### src/rtl/mmio_uart_tx_pkg.sv
// Shared types and register map for the memory-mapped UART transmitter.
// Also carries the CPU data-bus access-size type.
package uart_mmio_pkg;

  typedef enum logic [2:0] {
    MEM_B  = 3'd0,
    MEM_H  = 3'd1,
    MEM_W  = 3'd2,
    MEM_BU = 3'd3,
    MEM_HU = 3'd4
  } mem_op_t;

  localparam logic [3:0] TXDATA_OFF = 4'h0;
  localparam logic [3:0] STATUS_OFF = 4'h4;
  localparam logic [3:0] DIV_OFF    = 4'h8;
  localparam logic [3:0] RSVD_OFF   = 4'hC;

  localparam int ST_BUSY   = 0;
  localparam int ST_FULL   = 1;
  localparam int ST_EMPTY  = 2;
  localparam int ST_OVF    = 3;
  localparam int ST_CNT_LO = 8;

  typedef enum logic [1:0] {
    IDLE,
    START,
    DATA,
    STOP
  } uart_tx_state_t;

  function automatic logic [3:0] sat_cnt4(
    input logic [31:0] c
  );
    return (c > 32'd15) ? 4'hF : c[3:0];
  endfunction

endpackage

### src/rtl/mmio_uart_tx_if.sv
// CPU data-memory bus as seen by the UART register window.
// Same signal set as data_memory.
interface mmio_uart_tx_if;
  import uart_mmio_pkg::*;

  logic        wr_en;
  mem_op_t     mem_ctrl;
  logic [31:0] addr;
  logic [31:0] data_in;
  logic [31:0] data_out;

  modport master (
    output wr_en,
    output mem_ctrl,
    output addr,
    output data_in,
    input  data_out
  );

  modport slave (
    input  wr_en,
    input  mem_ctrl,
    input  addr,
    input  data_in,
    output data_out
  );

endinterface

### src/rtl/mmio_uart_tx_fifo.sv
// Show-ahead synchronous FIFO with occupancy count.
// Push when full and pop when empty are ignored.
module sync_fifo #(
  parameter int WIDTH = 8,
  parameter int DEPTH = 8,
  localparam int AW = $clog2(DEPTH),
  localparam int CW = AW + 1
) (
  input  logic             clk,
  input  logic             resetn,
  input  logic             push,
  input  logic             pop,
  input  logic [WIDTH-1:0] wdata,
  output logic [WIDTH-1:0] rdata,
  output logic             full,
  output logic             empty,
  output logic [CW-1:0]    count
);

  logic [WIDTH-1:0] mem_q [DEPTH];
  logic [AW-1:0]    wr_ptr_q;
  logic [AW-1:0]    rd_ptr_q;
  logic [CW-1:0]    count_q;
  logic             push_ok;
  logic             pop_ok;

  assign full    = (count_q == CW'(DEPTH));
  assign empty   = (count_q == '0);
  assign count   = count_q;
  assign rdata   = mem_q[rd_ptr_q];
  assign push_ok = push && !full;
  assign pop_ok  = pop && !empty;

  always_ff @(posedge clk) begin
    if (push_ok) begin
      mem_q[wr_ptr_q] <= wdata;
    end
  end

  always_ff @(posedge clk or negedge resetn) begin
    if (!resetn) begin
      wr_ptr_q <= '0;
      rd_ptr_q <= '0;
      count_q  <= '0;
    end else begin
      if (push_ok) begin
        wr_ptr_q <= wr_ptr_q + AW'(1);
      end
      if (pop_ok) begin
        rd_ptr_q <= rd_ptr_q + AW'(1);
      end
      unique case ({push_ok, pop_ok})
        2'b10:   count_q <= count_q + CW'(1);
        2'b01:   count_q <= count_q - CW'(1);
        default: count_q <= count_q;
      endcase
    end
  end

endmodule

### src/rtl/mmio_uart_tx.sv
// Memory-mapped 8N1 UART transmitter on the CPU data bus.
// Register window: TXDATA, STATUS, DIVISOR, reserved.
module mmio_uart_tx
  import uart_mmio_pkg::*;
#(
  parameter logic [31:0] BASE_ADDR   = 32'h0000_0400,
  parameter int          FIFO_DEPTH  = 8,
  parameter logic [15:0] DEFAULT_DIV = 16'd16
) (
  input  logic           clk,
  input  logic           resetn,
  mmio_uart_tx_if.slave  bus,
  output logic           tx
);

  localparam int CW = $clog2(FIFO_DEPTH) + 1;

  logic           hit;
  logic [1:0]     sel;
  logic           wr_tx;
  logic           wr_st;
  logic           wr_div;

  logic           fifo_push;
  logic           fifo_pop;
  logic [7:0]     fifo_rdata;
  logic           fifo_full;
  logic           fifo_empty;
  logic [CW-1:0]  fifo_count;

  logic           ovf_q;
  logic [15:0]    div_reg_q;
  logic [31:0]    status;
  logic [31:0]    rd_data;

  uart_tx_state_t state_q;
  uart_tx_state_t state_d;
  logic [15:0]    cnt_q;
  logic [15:0]    div_q;
  logic [2:0]     bit_q;
  logic [7:0]     shift_q;
  logic           tx_q;
  logic           tx_d;
  logic           tick;
  logic           load;

  logic           unused;

  assign hit    = (bus.addr[31:4] == BASE_ADDR[31:4]);
  assign sel    = bus.addr[3:2];
  assign wr_tx  = bus.wr_en && hit && (sel == TXDATA_OFF[3:2]);
  assign wr_st  = bus.wr_en && hit && (sel == STATUS_OFF[3:2]);
  assign wr_div = bus.wr_en && hit && (sel == DIV_OFF[3:2]);

  assign fifo_push = wr_tx && !fifo_full;
  assign fifo_pop  = load;

  assign unused = ^{bus.mem_ctrl, bus.addr[1:0], bus.data_in[31:16]};

  sync_fifo #(
    .WIDTH (8),
    .DEPTH (FIFO_DEPTH)
  ) u_fifo (
    .clk    (clk),
    .resetn (resetn),
    .push   (fifo_push),
    .pop    (fifo_pop),
    .wdata  (bus.data_in[7:0]),
    .rdata  (fifo_rdata),
    .full   (fifo_full),
    .empty  (fifo_empty),
    .count  (fifo_count)
  );

  always_ff @(posedge clk or negedge resetn) begin
    if (!resetn) begin
      ovf_q     <= 1'b0;
      div_reg_q <= DEFAULT_DIV;
    end else begin
      if (wr_tx && fifo_full) begin
        ovf_q <= 1'b1;
      end else if (wr_st && bus.data_in[ST_OVF]) begin
        ovf_q <= 1'b0;
      end
      if (wr_div) begin
        div_reg_q <= (bus.data_in[15:0] == 16'd0) ?
                     16'd1 : bus.data_in[15:0];
      end
    end
  end

  always_comb begin
    status                 = '0;
    status[ST_BUSY]        = (state_q != IDLE) || !fifo_empty;
    status[ST_FULL]        = fifo_full;
    status[ST_EMPTY]       = fifo_empty;
    status[ST_OVF]         = ovf_q;
    status[ST_CNT_LO+:4]   = sat_cnt4(32'(fifo_count));
  end

  always_comb begin
    rd_data = '0;
    if (hit) begin
      unique case (sel)
        STATUS_OFF[3:2]: rd_data = status;
        DIV_OFF[3:2]:    rd_data = {16'd0, div_reg_q};
        default:         rd_data = '0;
      endcase
    end
  end

  assign bus.data_out = rd_data;

  assign tick = (cnt_q == div_q - 16'd1);

  always_ff @(posedge clk or negedge resetn) begin
    if (!resetn) begin
      state_q <= IDLE;
    end else begin
      state_q <= state_d;
    end
  end

  always_comb begin
    state_d = state_q;
    unique case (state_q)
      IDLE: begin
        if (!fifo_empty) state_d = START;
      end
      START: begin
        if (tick) state_d = DATA;
      end
      DATA: begin
        if (tick && bit_q == 3'd7) state_d = STOP;
      end
      STOP: begin
        if (tick) state_d = fifo_empty ? IDLE : START;
      end
      default: state_d = IDLE;
    endcase
  end

  always_comb begin
    load = 1'b0;
    tx_d = 1'b1;
    unique case (state_q)
      IDLE: begin
        load = !fifo_empty;
        tx_d = 1'b1;
      end
      START: tx_d = 1'b0;
      DATA:  tx_d = shift_q[0];
      STOP: begin
        load = tick && !fifo_empty;
        tx_d = 1'b1;
      end
      default: begin
        load = 1'b0;
        tx_d = 1'b1;
      end
    endcase
  end

  // tx is registered off the current state, so the line trails it by one clock
  always_ff @(posedge clk or negedge resetn) begin
    if (!resetn) begin
      cnt_q   <= '0;
      bit_q   <= '0;
      shift_q <= '0;
      div_q   <= DEFAULT_DIV;
      tx_q    <= 1'b1;
    end else begin
      tx_q <= tx_d;
      if (load) begin
        shift_q <= fifo_rdata;
        div_q   <= div_reg_q;
        cnt_q   <= '0;
        bit_q   <= '0;
      end else if (state_q != IDLE) begin
        if (tick) begin
          cnt_q <= '0;
          if (state_q == DATA) begin
            shift_q <= {1'b0, shift_q[7:1]};
            bit_q   <= bit_q + 3'd1;
          end
        end else begin
          cnt_q <= cnt_q + 16'd1;
        end
      end
    end
  end

  assign tx = tx_q;

endmodule
### src/flat_wrapper.sv
// flat-port wrapper written by rule: the top's interface ports become plain ports
module mmio_uart_tx_flat import uart_mmio_pkg::*;
#(
  parameter logic [31:0] BASE_ADDR   = 32'h0000_0400,
  parameter int          FIFO_DEPTH  = 8,
  parameter logic [15:0] DEFAULT_DIV = 16'd16
)
  (clk, resetn, tx, bus_wr_en, bus_mem_ctrl, bus_addr, bus_data_in, bus_data_out);
  mmio_uart_tx_if bus_i ();
  input  logic clk;
  input  logic resetn;
  output logic tx;
  input wire logic [$bits(bus_i.wr_en)-1:0] bus_wr_en;
  input wire logic [$bits(bus_i.mem_ctrl)-1:0] bus_mem_ctrl;
  input wire logic [$bits(bus_i.addr)-1:0] bus_addr;
  input wire logic [$bits(bus_i.data_in)-1:0] bus_data_in;
  output wire logic [$bits(bus_i.data_out)-1:0] bus_data_out;
  assign bus_i.wr_en = bus_wr_en;
  assign bus_i.mem_ctrl = bus_mem_ctrl;
  assign bus_i.addr = bus_addr;
  assign bus_i.data_in = bus_data_in;
  assign bus_data_out = bus_i.data_out;
  mmio_uart_tx #(.BASE_ADDR(BASE_ADDR), .FIFO_DEPTH(FIFO_DEPTH), .DEFAULT_DIV(DEFAULT_DIV)) u_core (.clk(clk), .resetn(resetn), .bus(bus_i), .tx(tx));
endmodule
### config.mk
export PLATFORM = asap7
export DESIGN_NAME = mmio_uart_tx_flat
export DESIGN_NICKNAME = d
export VERILOG_FILES = /design/src/rtl/mmio_uart_tx_pkg.sv /design/src/rtl/mmio_uart_tx_if.sv /design/src/rtl/mmio_uart_tx_fifo.sv /design/src/rtl/mmio_uart_tx.sv /design/src/flat_wrapper.sv
export SDC_FILE = /design/constraint.sdc
export NUM_CORES = 1
export LEC_CHECK = 0
export BUFFER_PORTS_ARGS = -buffer_cell BUFx2_ASAP7_75t_R
export CORE_ASPECT_RATIO = 1.75
export CORE_MARGIN = 1
export CORE_UTILIZATION = 37
export CORNER = BC
export CTS_CLUSTER_SIZE = 20
export DETAILED_ROUTE_END_ITERATION = 8
export PLACE_DENSITY = 0.58
export REMOVE_ABC_BUFFERS = 1
export SETUP_SLACK_MARGIN = 40.0
export SLEW_MARGIN = 10
export SYNTH_ARGS = -nofsm -noshare
export SYNTH_HDL_FRONTEND = slang
export SYNTH_SLANG_ARGS = --single-unit
### constraint.sdc
# times in ps, capacitances in fF
create_clock -name clk -period 430 [get_ports clk]
set_input_delay 43 -clock clk [delete_from_list [all_inputs] [get_ports clk]]
set_output_delay 43 -clock clk [all_outputs]
set_load 0.5 [all_outputs]
Yosys cells after proc, flatten, opt, wreduce, memory -nomap -nowiden
Memories as Yosys holds them, arrays and structs flattened.
Index checks and enable logic that the tools add are counted.

word-level totals
  flip-flop bits (word level) = 73
  bits in writable memories = 64
  bits of input ports = 70
  logic and storage cells = 88
  memories = 1

cells by class
  $add $sub $neg = 7
  eq/ne operators = 15
  mux-type cells = 27
  reduce and logical (&&, ||, !) cells = 27

memory list
  memory               depth  bits a word  read ports  clocked after Yosys merged registers in  write ports  line                     text
  u_core.u_fifo.mem_q  8      8            1           0                                        1            mmio_uart_tx_fifo.sv:20  logic [WIDTH-1:0] mem_q [DEPTH];

operators by type and width
  kind                   count
  $mux 16                4
  $mux 32                1
  $mux 8                 4
  $pmux 16 s2            1
  $eq 28x7->1 const B    1
  $add 16x1->16 const B  1
  $eq 16x16->1           1
  $logic_not 16->1       1
  $sub 16x1->16 const B  1
  $mux 3                 4
  $reduce_bool 2->1      6
  $logic_and 1x1->1      11
  $add 3x1->3 const B    3
  $eq 2x2->1 const B     4
  $mux 2                 4
  $pmux 2 s4             1
  $pmux 4 s2             1
  $eq 2x1->1 const B     3
  $ne 2x1->1 const B     3
  $mux 1                 5
  $add 4x1->4 const B    1
  $eq 4x4->1 const B     1
  $logic_not 2->1        2
  $logic_not 4->1        1
  10 further kinds       11

Depth between registers and ports, before layout
Gate-level depths: netlist of the first run.

  depth after elaboration = 7
  mapped depth = 11
  gate-level depth less buffers = 10

Cells and area by module
Synthesis of the first run repeated with hierarchy kept, for this count alone.

second synthesis, totals
  cell total of the unflattened synthesis = 895
  area total of the unflattened synthesis = 121.218 um2

by module, submodules not included
  module        instances  cells an instance  area each (um2)  sequential area each (um2)
  mmio_uart_tx  1          479                66.208           23.882
  sync_fifo     1          416                55.010           22.453

Worst setup path before layout of the first run
Ideal clock, no wire load.

  path type = register to register
  from = register u_core.div_q[4]
  to = register u_core.u_fifo.count_q[1], in the netlist u_core.u_fifo.count[1]
  library setup time = 14.9 ps
  arrival time = 294.0 ps
  setup slack = 121.1 ps
  cell stages (with the launch flop) = 11
  cells stage by stage = DFFASRHQNx1 -> AND5x2 -> AND5x1 -> XNOR2x2 -> AOI221x1 -> AND5x1 -> OA21x2 -> FAx1 -> INVx1 -> OR3x1 -> AND4x1

on the way
  longest elaborated chain between the ends = 7

ends and longest elaborated chain
  element                                                 line                     text
  start, declared                                         mmio_uart_tx.sv:39       logic [15:0] div_q;
  start signal, assigned                                  mmio_uart_tx.sv:176      div_q <= div_reg_q;
  $sub 16x1->16 (*)                                       mmio_uart_tx.sv:114      assign tick = (cnt_q == div_q - 16'd1);
  $eq 16x16->1 (*)                                        mmio_uart_tx.sv:114
  $logic_and 1x1->1 (*)                                   mmio_uart_tx.sv:154      load = tick && !fifo_empty;
  $pmux 1 s2 (*)                                          mmio_uart_tx.sv:146      unique case (state_q)
  $logic_and 1x1->1 (*)                                   mmio_uart_tx_fifo.sv:32  assign pop_ok = pop && !empty;
  $eq 2x1->1 / $eq 2x2->1 (equally long branches)         mmio_uart_tx_fifo.sv:52  unique case ({push_ok, pop_ok})
  $pmux 4 s2 / $reduce_bool 2->1 (equally long branches)  --
  end signal, assigned                                    mmio_uart_tx_fifo.sv:53  2'b10: count_q <= count_q + CW'(1);
  end signal, assigned                                    mmio_uart_tx_fifo.sv:54  2'b01: count_q <= count_q - CW'(1);
  end signal, assigned                                    mmio_uart_tx_fifo.sv:55  default: count_q <= count_q;
  end, declared                                           mmio_uart_tx_fifo.sv:23  logic [CW-1:0] count_q;

Mark *: on every way between the ends. The rest lies on a longest branch, timed or not.
A chain may end at the register's enable or synchronous reset.

Worst setup path after layout of the first run
  from = register u_core.div_q[4]
  to = register u_core.u_fifo.count_q[2], in the netlist u_core.u_fifo.count[2]

The elaborated chain is that of the path after synthesis.

==> results.sh, run 1 <==
export IMPL_slowest_stage="DFFASRHQNx1"
export IMPL_drt_wirelength_per_cell_microns=2.10
export IMPL_synth_area_top_cells="DFFASRHQNx1 25%, DFFHQNx1 17%, OA21x2 9.1%"
export IMPL_final_cell_mix="101 x NAND2x1, 97 x OA21x2, 73 x DFFASRHQNx1, 73 x TIEHIx1, 69 x BUFx2"
export IMPL_layout_drive_gt1_share=0.378
export IMPL_critPathMaxStageDelay_ps=56
export IMPL_syn_cell_area_sq_um=109
export IMPL_yosys_area_top_type="DFFASRHQNx1"
export IMPL_ys_types=37
export IMPL_rows=83
export IMPL_worst_slew_pin_slew_ps=171
export IMPL_place_hpwl_microns=1710
export IMPL_initial_utilization=0.377
export IMPL_cts_tree="built"
export IMPL_p_per_area_nw_per_um2=8810
export IMPL_p_leak_nw=79.9
export IMPL_clock_sinks=137
export IMPL_rr_endpoint="u_core.u_fifo.count[2]$_DFFE_PN0P_"
export IMPL_fin_hold_ws_ps=4.32
export IMPL_first_pass_iters=4
export IMPL_cp_end_kind="flop"
export IMPL_timing_final_crit_period_ps=355
export IMPL_grt_overflow=0
export IMPL_antenna_cells=0
export IMPL_fin_setup_tns_ps=0
export IMPL_crit_required_ps=475
export IMPL_yosys_area_top_type_share=0.253
export IMPL_crit_start="u_core.div_q[4]$_DFFE_PN1P_"
export IMPL_die_h_microns=24.7
export IMPL_drt_vias_per_instance=6.64
export IMPL_grt_max_degree=49
export IMPL_placed_area_sq_um=118
export IMPL_outcome="finished, final reports clean"
export IMPL_worstHoldPathType="in -> reg"
export IMPL_hold_viol_final=0
export IMPL_r2r_start="u_core.div_q[4]$_DFFE_PN1P_"
export IMPL_utilization=0.429
export IMPL_num_vias=7191
export IMPL_syn_area_per_cell_sq_um=0.138
export IMPL_final_area_sq_um=125
export IMPL_clk_root_buffer_cell="BUFx8"
export IMPL_track_usage=0.0768
export IMPL_post_cts_resized=0
export IMPL_area_growth_syn_to_layout_pct=13.9
export IMPL_synthCells=794
export IMPL_finalSetupViolations=0
export IMPL_rsz0062_at_grt="false"
export IMPL_rr_worst_depth=8
export IMPL_h_tree_depth=4
export IMPL_hold_buffers=3
export IMPL_ys_seq_area_frac=0.424
export IMPL_nets=975
export IMPL_crit_end="u_core.u_fifo.count[2]$_DFFE_PN0P_"
export IMPL_arrival_ps=400
export IMPL_die_w_microns=15.0
export IMPL_postCtsSetupRepairBufs=0
export IMPL_synth_seq_cells=137
export IMPL_fmax_mhz=2820
export IMPL_dieArea_sq_um=371
export IMPL_startpoint_type="flop"
export IMPL_maxCapViolCount=0
export IMPL_yosys_warnings=1
export IMPL_cp_max_fo=23
export IMPL_coreArea_sq_um=290
export IMPL_layout_commonest_cell="NAND2x1"
export IMPL_clk_pin_slew_worst_paths_ps=10
export IMPL_routabilityCongestion=0.538
export IMPL_nFillCells=1503
export IMPL_maxSlewViolCount=0
export IMPL_numCtsBuffers=17
export IMPL_drtAntennaViolNets=0
export IMPL_io_buffers=65
export IMPL_power_mw=1.10
export IMPL_relSlewSlack=0.466
export IMPL_io_pins=103
export IMPL_grt_pass1_vias=6701
export IMPL_drtIter0Drc=135
export IMPL_clk_latency_ps=65
export IMPL_final_period_utilization=0.825
export IMPL_max_vdd_ir_drop_mv=3.78
export IMPL_cts_buffer_depth=2
export IMPL_drc=0
export IMPL_grt_pass1_wl_microns=3540
export IMPL_fin_worst_skew_ps=13.6
export IMPL_critPathKind="reg -> reg"
export IMPL_finalWirelength_microns=2280
export IMPL_cp_cell_sequence="AND5x2, AND5x1, XNOR2x2, AOI221x1, AND5x1, NOR2x1, AO22x1, XNOR2x2"
export IMPL_r2r_setup_slack_ps=75
[critical path: cells and delay by family, from the launching register on]
kind	cells	cell delay, ps
and+or+nand+nor	4	171
DFF	1	56
AOI/OAI and AO/OA	2	53
xor gates and xnor gates	2	50
[worst min-delay path by stage]
stage                                   startpoint                                to  slack [ps]  depth (start not counted)
after floorplan                             resetn       u_core.div_q[4]$_DFFE_PN1P_          17                          0
after global placement    u_core.ovf_q$_DFFE_PN0P_          u_core.ovf_q$_DFFE_PN0P_          38                          1
after detailed placement  u_core.ovf_q$_DFFE_PN0P_          u_core.ovf_q$_DFFE_PN0P_          38                          1
after CTS                           bus_data_in[8]   u_core.div_reg_q[8]$_DFFE_PN0P_           1                          2
after global routing                bus_data_in[8]   u_core.div_reg_q[8]$_DFFE_PN0P_         0.3                          2
final                              bus_data_in[13]  u_core.div_reg_q[13]$_DFFE_PN0P_           4                          2
[synthesized netlist by cell type, drive strengths merged]
master and number:
AND2 54, AND3 24, AND4 8, AND5 6
AO21 43, AO22 2, AO221 1, AO32 1
AOI21 12, AOI22 7, AOI221 1, BUF 70
DFFASRHQN 73, DFFHQN 64, FA 1, INV 44
NAND2 101, NAND3 1, NOR2 26, NOR3 2
OA21 97, OA211 24, OA22 9, OAI21 7
OR2 20, OR3 29, OR4 21, OR5 8
TIEHI 1, TIELO 1, XNOR2 24, XOR2 12
[cells by family (layout without fill, tap and decap cells)]
group,after synthesis,in the layout,synth area share
adder cells (fa/ha/maj),1,1,0.00187
XOR/XNOR,36,36,0.0528
other,2,89,0.000800
buffers and inverters,114,150,0.0710
AND/OR/NAND/NOR,300,300,0.251
flip-flops,137,137,0.424
AO/OA/AOI/OAI,204,204,0.199
[final cells by class]
class                           instances  area, sq um  share of cell area
Timing Repair Buffer                   74         5.54              0.0445
Sequential cell                       137         46.3               0.372
Clock inverter                          6        0.452             0.00363
Tie cell                               89         3.89              0.0313
Multi-Input combinational cell        541         55.2               0.443
Tap cell                              166         4.84              0.0389
Inverter                               44         1.92              0.0155
Clock buffer                           26         6.39              0.0513
[where the power goes]
group / switching (mW) / internal, mW / total, mW
logic: 0.0235 / 0.0112 / 0.0348
clock network: 0.226 / 0.420 / 0.646
registers: 0.00000000470 / 0.416 / 0.416
total: 0.250 / 0.847 / 1.10
[registers in the layout, indices dropped and copies added (netlist names)]
signal / count
u_core.bit_q: 3
u_core.cnt_q: 16
u_core.div_q: 16
u_core.div_reg_q: 16
u_core.ovf_q: 1
u_core.shift_q: 8
u_core.state_q: 2
u_core.tx: 1
u_core.u_fifo.count: 4
u_core.u_fifo.mem_q: 64
u_core.u_fifo.rd_ptr_q: 3
u_core.u_fifo.wr_ptr_q: 3
[through the flow]
step | worst slack, ps | std cells
2_1_floorplan | 103 | 811
4_1_cts | 75.1 | 1083
6_report | 75.2 | 1083
5_1_grt | 65.2 | 1083
3_5_place_dp | 80.9 | 1048
3_3_place_gp | 81.4 | 1048
[per-layer routing]
| layer | up-vias | wire (microns) | track usage |
|---|---|---|---|
| M3 | 222 | 1320 | 0.180 |
| M5 | 2 | 79 | 0.0246 |
| M4 | 72 | 107 | 0.0217 |
| M1 | 2814 | - | - |
| M6 | 2 | 0 | 0 |
| M2 | 4079 | 765 | 0.144 |
| M7 | - | 0 | 0 |
(Power assumes the default switching activity.)
==> inputs of run 2 (changes only) <==
--- a/config.mk
+++ b/config.mk
@@ -12,7 +12,7 @@
 export CORNER = BC
 export CTS_CLUSTER_SIZE = 20
 export DETAILED_ROUTE_END_ITERATION = 8
-export PLACE_DENSITY = 0.58
+export PLACE_DENSITY = 0.6
 export REMOVE_ABC_BUFFERS = 1
 export SETUP_SLACK_MARGIN = 40.0
 export SLEW_MARGIN = 10
==> constraint.sdc (replaced) <==
# times in ps, capacitances in fF
create_clock -name clk -period 300 [get_ports clk]
set_input_delay 30 -clock clk [delete_from_list [all_inputs] [get_ports clk]]
set_output_delay 30 -clock clk [all_outputs]
set_load 0.5 [all_outputs]
==> results.sh, run 2 (same netlist as run 1, synthesis figures left out) <==
export IMPL_dieArea_sq_um=371
export IMPL_violations="negative setup slack"
export IMPL_arrival_ps=345
export IMPL_worstHoldPathCells=3
export IMPL_cp_cell_sequence="AND5x2, AND5x2, XNOR2x2, AOI221x1, AND5x2, OA21x2, FAx1, INVx1, OR3x1, AND4x1"
export IMPL_cpMostUsedCell="AND5x2"
export IMPL_rows=83
export IMPL_cts_buffer_depth=2
export IMPL_drtIter0Drc=103
export IMPL_clk_pin_slew_worst_paths_ps=10
export IMPL_clk_latency_ps=63
export IMPL_min_delay_start="bus_data_in[0]"
export IMPL_fin_hold_ws_ps=5.59
export IMPL_initial_utilization=0.377
export IMPL_highest_layer="M5"
export IMPL_critPathKind="reg -> reg"
export IMPL_fin_worst_skew_ps=8.99
export IMPL_cts_tree="built"
export IMPL_pre_cts_ws_ps=-16.7
export IMPL_io_pins=103
export IMPL_r2r_start="u_core.div_q[2]$_DFFE_PN0P_"
export IMPL_num_vias=7681
export IMPL_wl_m4_microns=101
export IMPL_r2r_setup_slack_ps=-4
export IMPL_rr_endpoint="u_core.u_fifo.count[1]$_DFFE_PN0P_"
export IMPL_rsz0062_at_grt="true"
export IMPL_hold_viol_final=0
export IMPL_nets=1072
export IMPL_maxCapViolCount=0
export IMPL_die_w_microns=15.0
export IMPL_drt_wirelength_per_cell_microns=2.07
export IMPL_io_buffers=65
export IMPL_hold_end="u_core.u_fifo.mem_q[0][0]$_DFFE_PP_"
export IMPL_first_pass_iters=3
export IMPL_crit_required_ps=341
export IMPL_track_usage=0.0822
export IMPL_timing_final_crit_period_ps=304
export IMPL_layout_drive_gt1_share=0.449
export IMPL_coreArea_sq_um=290
export IMPL_antenna_cells=0
export IMPL_critPathMaxStageDelay_ps=47
export IMPL_startpoint_type="flop"
export IMPL_clk_root_buffer_cell="BUFx8"
export IMPL_place_hpwl_microns=1780
export IMPL_placed_area_sq_um=123
export IMPL_area_growth_syn_to_layout_pct=25.4
export IMPL_grt_max_degree=44
export IMPL_worst_slew_pin_slew_ps=152
export IMPL_fmax_mhz=3290
export IMPL_drc=0
export IMPL_wl_m2_microns=841
export IMPL_clock_sinks=137
export IMPL_drt_vias_per_instance=6.51
export IMPL_utilization=0.472
export IMPL_final_cell_mix="100 x NAND2x1, 97 x OA21x2, 92 x BUFx2"
export IMPL_drtAntennaViolNets=0
export IMPL_routabilityCongestion=0.550
export IMPL_slowest_stage="DFFASRHQNx1"
export IMPL_maxSlewViolCount=0
export IMPL_rr_worst_depth=10
export IMPL_finalWirelength_microns=2440
export IMPL_relSlewSlack=0.525
export IMPL_m3WireLength_microns=1400
export IMPL_layout_commonest_cell="NAND2x1"
export IMPL_h_tree_depth=4
export IMPL_p_per_area_nw_per_um2=12700
export IMPL_finalSetupViolations=1
export IMPL_final_area_sq_um=137
export IMPL_grt_pass1_wl_microns=3800
export IMPL_grt_overflow=0
export IMPL_cp_end_kind="flop"
export IMPL_worstHoldPathType="in -> reg"
export IMPL_p_leak_nw=97.4
export IMPL_grt_pass1_vias=7278
export IMPL_max_vdd_ir_drop_mv=6.67
export IMPL_cp_max_fo=3
export IMPL_nFillCells=1520
export IMPL_setup_ws_ps=-3.83
export IMPL_largest_reg_flops=64
export IMPL_regMostFlops="u_core.u_fifo.mem_q"
export IMPL_final_period_utilization=1.01
export IMPL_die_h_microns=24.7
export IMPL_numCtsBuffers=17
export IMPL_outcome="finished with violations"
-- run 2: changes by cell type in the layout (fill, tap and decap cells not counted), moves of 4 or more --
| cell | previous run | this run |
|---|---|---|
| BUFx6f | 1 | 24 |
| AND2x4 | 0 | 6 |
| BUFx24 | 0 | 4 |
| AND3x1 | 24 | 20 |
| BUFx3 | 6 | 55 |
| AND2x2 | 54 | 48 |
| BUFx2 | 69 | 92 |
-- run 2: how the worst max path moves through the flow --
stage                           startpoint                            endpoint  depth (start not counted)
6_report       u_core.div_q[2]$_DFFE_PN0P_  u_core.u_fifo.count[1]$_DFFE_PN0P_                         10
5_1_grt        u_core.div_q[2]$_DFFE_PN0P_  u_core.u_fifo.count[1]$_DFFE_PN0P_                         11
4_1_cts        u_core.div_q[0]$_DFFE_PN0P_  u_core.u_fifo.count[1]$_DFFE_PN0P_                         10
3_5_place_dp   u_core.div_q[0]$_DFFE_PN0P_  u_core.u_fifo.count[1]$_DFFE_PN0P_                         10
3_3_place_gp   u_core.div_q[0]$_DFFE_PN0P_  u_core.u_fifo.count[1]$_DFFE_PN0P_                         10
2_1_floorplan  u_core.div_q[4]$_DFFE_PN1P_  u_core.u_fifo.count[0]$_DFFE_PN0P_                          8
-- run 2: layout make-up --
class,instances,area (sq um),share of cell area
multi-input cells,541,56.5,0.412
flip-flops and latches,137,46.3,0.338
repair buffers,171,15.4,0.112
clock buffers,27,7.79,0.0568
well taps,166,4.84,0.0353
tie cells,89,3.89,0.0284
inverters,44,1.92,0.0140
clock inverters,5,0.437,0.00319
-- run 2: timing repair --
item	4_1_cts	5_1_grt
hold endpoints to repair	85	0
setup buffers	15	5
resized for setup	39	4
pin swaps	39	10
hold buffers	25	0
gates cloned	4	0
endpoints found under the setup margin	52	52
-- run 2: metrics by stage --
stage	std cells	power, mW	TNS, ps
4_1_cts	1175	1.75	-1.96
3_5_place_dp	1099	0.660	-23.8
5_1_grt	1180	1.77	-44.2
2_1_floorplan	811	0.628	-161
6_report	1180	1.74	-3.83
3_3_place_gp	1099	0.660	-21.5
-- run 2: where the power goes --
part / total (mW) / switching [mW] / internal, mW
registers: 0.596 / 0.00000000629 / 0.596
logic: 0.0560 / 0.0347 / 0.0211
clock network: 1.08 / 0.333 / 0.751
total: 1.74 / 0.368 / 1.37
-- run 2: routing by layer --
layer | vias to the layer above | track usage
M7 | - | 0
M4 | 74 | 0.0179
M3 | 255 | 0.191
M1 | 3008 | -
M2 | 4344 | 0.157
M5 | 0 | 0.0305
M6 | 0 | 0
-- run 2: critical path: cells and delay by family (launching register included) --
kind            cells  cell delay [ps]
flops               1               47
xor+xnor            1               26
fa+ha+maj           1               29
compound gates      2               36
simple gates        5              133
buf+inv             1               12
==> inputs of run 3 (changes only) <==
--- a/config.mk
+++ b/config.mk
@@ -5,6 +5,7 @@
 export SDC_FILE = /design/constraint.sdc
 export NUM_CORES = 1
 export LEC_CHECK = 0
+export ABC_AREA = 1
 export BUFFER_PORTS_ARGS = -buffer_cell BUFx2_ASAP7_75t_R
 export CORE_ASPECT_RATIO = 1.75
 export CORE_MARGIN = 1
@@ -12,7 +13,6 @@
 export CORNER = BC
 export CTS_CLUSTER_SIZE = 20
 export DETAILED_ROUTE_END_ITERATION = 8
-export PLACE_DENSITY = 0.6
 export REMOVE_ABC_BUFFERS = 1
 export SETUP_SLACK_MARGIN = 40.0
 export SLEW_MARGIN = 10
==> constraint.sdc (replaced) <==
# times in ps, capacitances in fF
create_clock -name clk -period 290 [get_ports clk]
set_input_delay 29 -clock clk [delete_from_list [all_inputs] [get_ports clk]]
set_output_delay 29 -clock clk [all_outputs]
set_load 0.5 [all_outputs]
==> results.sh, run 3 <==
export IMPL_h_tree_depth=4
export IMPL_largest_reg_flops=64
export IMPL_die_h_microns=25.4
export IMPL_cp_max_fo=27
export IMPL_cp_end_kind="flop"
export IMPL_grt_pass1_wl_microns=4070
export IMPL_r2r_setup_slack_ps=-29
export IMPL_p_per_area_nw_per_um2=11900
export IMPL_worstHoldPathCells=3
export IMPL_layout_commonest_cell="AO21x1"
export IMPL_worst_slew_pin_slew_ps=85.3
export IMPL_synthFlopType="DFFASRHQNx1"
export IMPL_yosys_area_top_type="DFFASRHQNx1"
export IMPL_maxCapViolCount=0
export IMPL_drtIter0Drc=109
export IMPL_worstHoldPathType="in -> reg"
export IMPL_clk_latency_ps=63
export IMPL_rows=86
export IMPL_dieArea_sq_um=391
export IMPL_drc=0
export IMPL_final_cell_count_no_fill=1336
export IMPL_pre_cts_ws_ps=-35.4
export IMPL_drtAntennaViolNets=0
export IMPL_first_pass_iters=4
export IMPL_min_delay_start="bus_data_in[7]"
export IMPL_synth_top_cells_by_count="162 x AO21x1, 129 x NOR2x1, 112 x INVx1"
export IMPL_nets=1222
export IMPL_synthCells=900
export IMPL_synthArstFlopShare=0.533
export IMPL_cts_tree="built"
export IMPL_ys_types=33
export IMPL_syn_area_per_cell_sq_um=0.129
export IMPL_max_vdd_ir_drop_mv=5.17
export IMPL_place_hpwl_microns=1980
export IMPL_ys_seq_area_frac=0.399
export IMPL_timing_final_crit_period_ps=319
export IMPL_grt_overflow=0
export IMPL_finalWirelength_microns=2600
export IMPL_place_inst=1250
export IMPL_area_growth_syn_to_layout_pct=27.1
export IMPL_final_period_utilization=1.10
export IMPL_routabilityCongestion=0.547
export IMPL_rsz0062_at_grt="true"
export IMPL_io_pins=103
export IMPL_clk_root_buffer_cell="BUFx8"
export IMPL_yosys_area_top_type_share=0.238
export IMPL_fin_setup_tns_ps=-353
export IMPL_hold_end="u_core.u_fifo.mem_q[4][7]$_DFFE_PP_"
export IMPL_io_buffers=65
export IMPL_rr_worst_depth=14
export IMPL_synth_most_common_cell="AO21x1"
export IMPL_wl_m4_microns=120
export IMPL_drt_wirelength_per_cell_microns=1.94
export IMPL_maxSlewViolCount=0
export IMPL_die_w_microns=15.4
export IMPL_startpoint_type="flop"
export IMPL_numCtsBuffers=17
export IMPL_setup_ws_ps=-29.3
export IMPL_wl_m2_microns=871
export IMPL_cts_buffer_depth=2
export IMPL_crit_required_ps=334
export IMPL_power_mw=1.75
export IMPL_grt_max_degree=35
export IMPL_clk_pin_slew_worst_paths_ps=10
export IMPL_track_usage=0.0830
export IMPL_num_vias=8253
export IMPL_synth_area_top_cells="DFFASRHQNx1 24%, DFFHQNx1 16%, AO21x1 12%"
export IMPL_grt_pass1_vias=7997
export IMPL_hold_viol_final=0
export IMPL_rr_endpoint="u_core.u_fifo.rd_ptr_q[2]$_DFFE_PN0P_"
export IMPL_crit_start="u_core.div_q[0]$_DFFE_PN0P_"
export IMPL_synth_seq_cells=137
export IMPL_r2r_start="u_core.div_q[0]$_DFFE_PN0P_"
export IMPL_final_cell_mix="162 x AO21x1, 119 x NOR2x1, 108 x INVx1"
export IMPL_drt_vias_per_instance=6.18
export IMPL_relSlewSlack=0.733
export IMPL_finalSetupViolations=26
export IMPL_clock_sinks=137
export IMPL_initial_utilization=0.375
export IMPL_regMostFlops="u_core.u_fifo.mem_q"
export IMPL_fmax_mhz=3130
export IMPL_p_leak_nw=98.4
export IMPL_outcome="finished with violations"
export IMPL_critPathKind="reg -> reg"
export IMPL_coreArea_sq_um=310
export IMPL_syn_cell_area_sq_um=116
export IMPL_violations="negative setup slack"
export IMPL_utilization=0.476
export IMPL_antenna_cells=0
export IMPL_arrival_ps=364
export IMPL_fin_worst_skew_ps=9.29
export IMPL_m3WireLength_microns=1540
export IMPL_yosys_warnings=1
export IMPL_layout_drive_gt1_share=0.303
[run 3: cell types whose count changed after synthesis, sizes merged, moves of 21 or more]
cell   previous run  this run
OA21             97        11
OR3              29         3
XOR2             12        33
OAI21             7        54
NOR2             26       132
AO21             43       162
INV              44       112
AND2             54        27
NAND2           101        51
[run 3: worst max-delay path, stage by stage (launching register included)]
cell         delay (ps)
DFFASRHQNx1          48
NAND2x2              17
NOR2x2               12
BUFx6f               16
XOR2x2               24
XOR2x2               25
NOR2x2               10
NAND3x1              11
NOR2x1               15
NAND3x2              15
AOI21x1              13
BUFx5                32
NAND2x1              21
NOR2x1               11
XOR2x2               25
[run 3: stage by stage]
stage	cell area, sq um	hold slack (ps)
floorplan	116	3.21
global placement	133	38.0
detailed placement	133	38.4
CTS	147	0.213
global route	148	0.702
finish	148	1.24
[run 3: worst max-delay path by stage]
stage / end / slack [ps] / depth (start not counted)
after global placement: u_core.u_fifo.count[2]$_DFFE_PN0P_ / -34 / 18
final: u_core.u_fifo.rd_ptr_q[2]$_DFFE_PN0P_ / -29 / 14
after floorplan: u_core.u_fifo.count[2]$_DFFE_PN0P_ / -175 / 17
after detailed placement: u_core.u_fifo.count[2]$_DFFE_PN0P_ / -35 / 18
after global routing: u_core.u_fifo.count[2]$_DFFE_PN0P_ / -43 / 17
after CTS: u_core.u_fifo.count[2]$_DFFE_PN0P_ / -29 / 18
[run 3: final cells by class]
type | instances | area [sq um]
Timing Repair Buffer | 203 | 17.4
Multi-Input combinational cell | 591 | 61.8
Sequential cell | 137 | 46.3
Clock buffer | 27 | 7.74
Clock inverter | 5 | 0.452
Fill cell | 1618 | 162
Tap cell | 172 | 5.02
Inverter | 112 | 4.96
Tie cell | 89 | 3.89
[run 3: cells by family (layout without fill, tap and decap cells)]
| kind of cell | count (synthesis) | after routing | share of synthesized area |
|---|---|---|---|
| compound gates | 280 | 280 | 0.243 |
| simple gates | 268 | 268 | 0.218 |
| buf+inv | 170 | 347 | 0.0794 |
| flops | 137 | 137 | 0.399 |
| xor+xnor | 42 | 42 | 0.0580 |
| other cells | 2 | 89 | 0.000753 |
| fa+ha+maj | 1 | 1 | 0.00176 |
[run 3: layer usage]
layer  track usage  vias up  share of wire
M7               0        -              0
M6               0        0              0
M5          0.0225        0          0.024
M4          0.0179       48          0.046
M3           0.204      286           0.59
M2           0.152     4586           0.34
M1               -     3333              -
[run 3: where the power goes]
group	total, mW	switching (mW)	internal, mW
Sequential	0.568	0.000000139	0.568
Clock	1.12	0.346	0.774
Combinational	0.0634	0.0394	0.0240
Total	1.75	0.385	1.37
[run 3: what timing repair did]
action | 4_1_cts | 5_1_grt
resized for setup | 33 | 12
hold endpoints to repair | 45 | 5
pin swaps | 17 | 10
hold buffers | 31 | 3
setup buffers | 17 | 3
endpoints found under the setup margin | 53 | 53
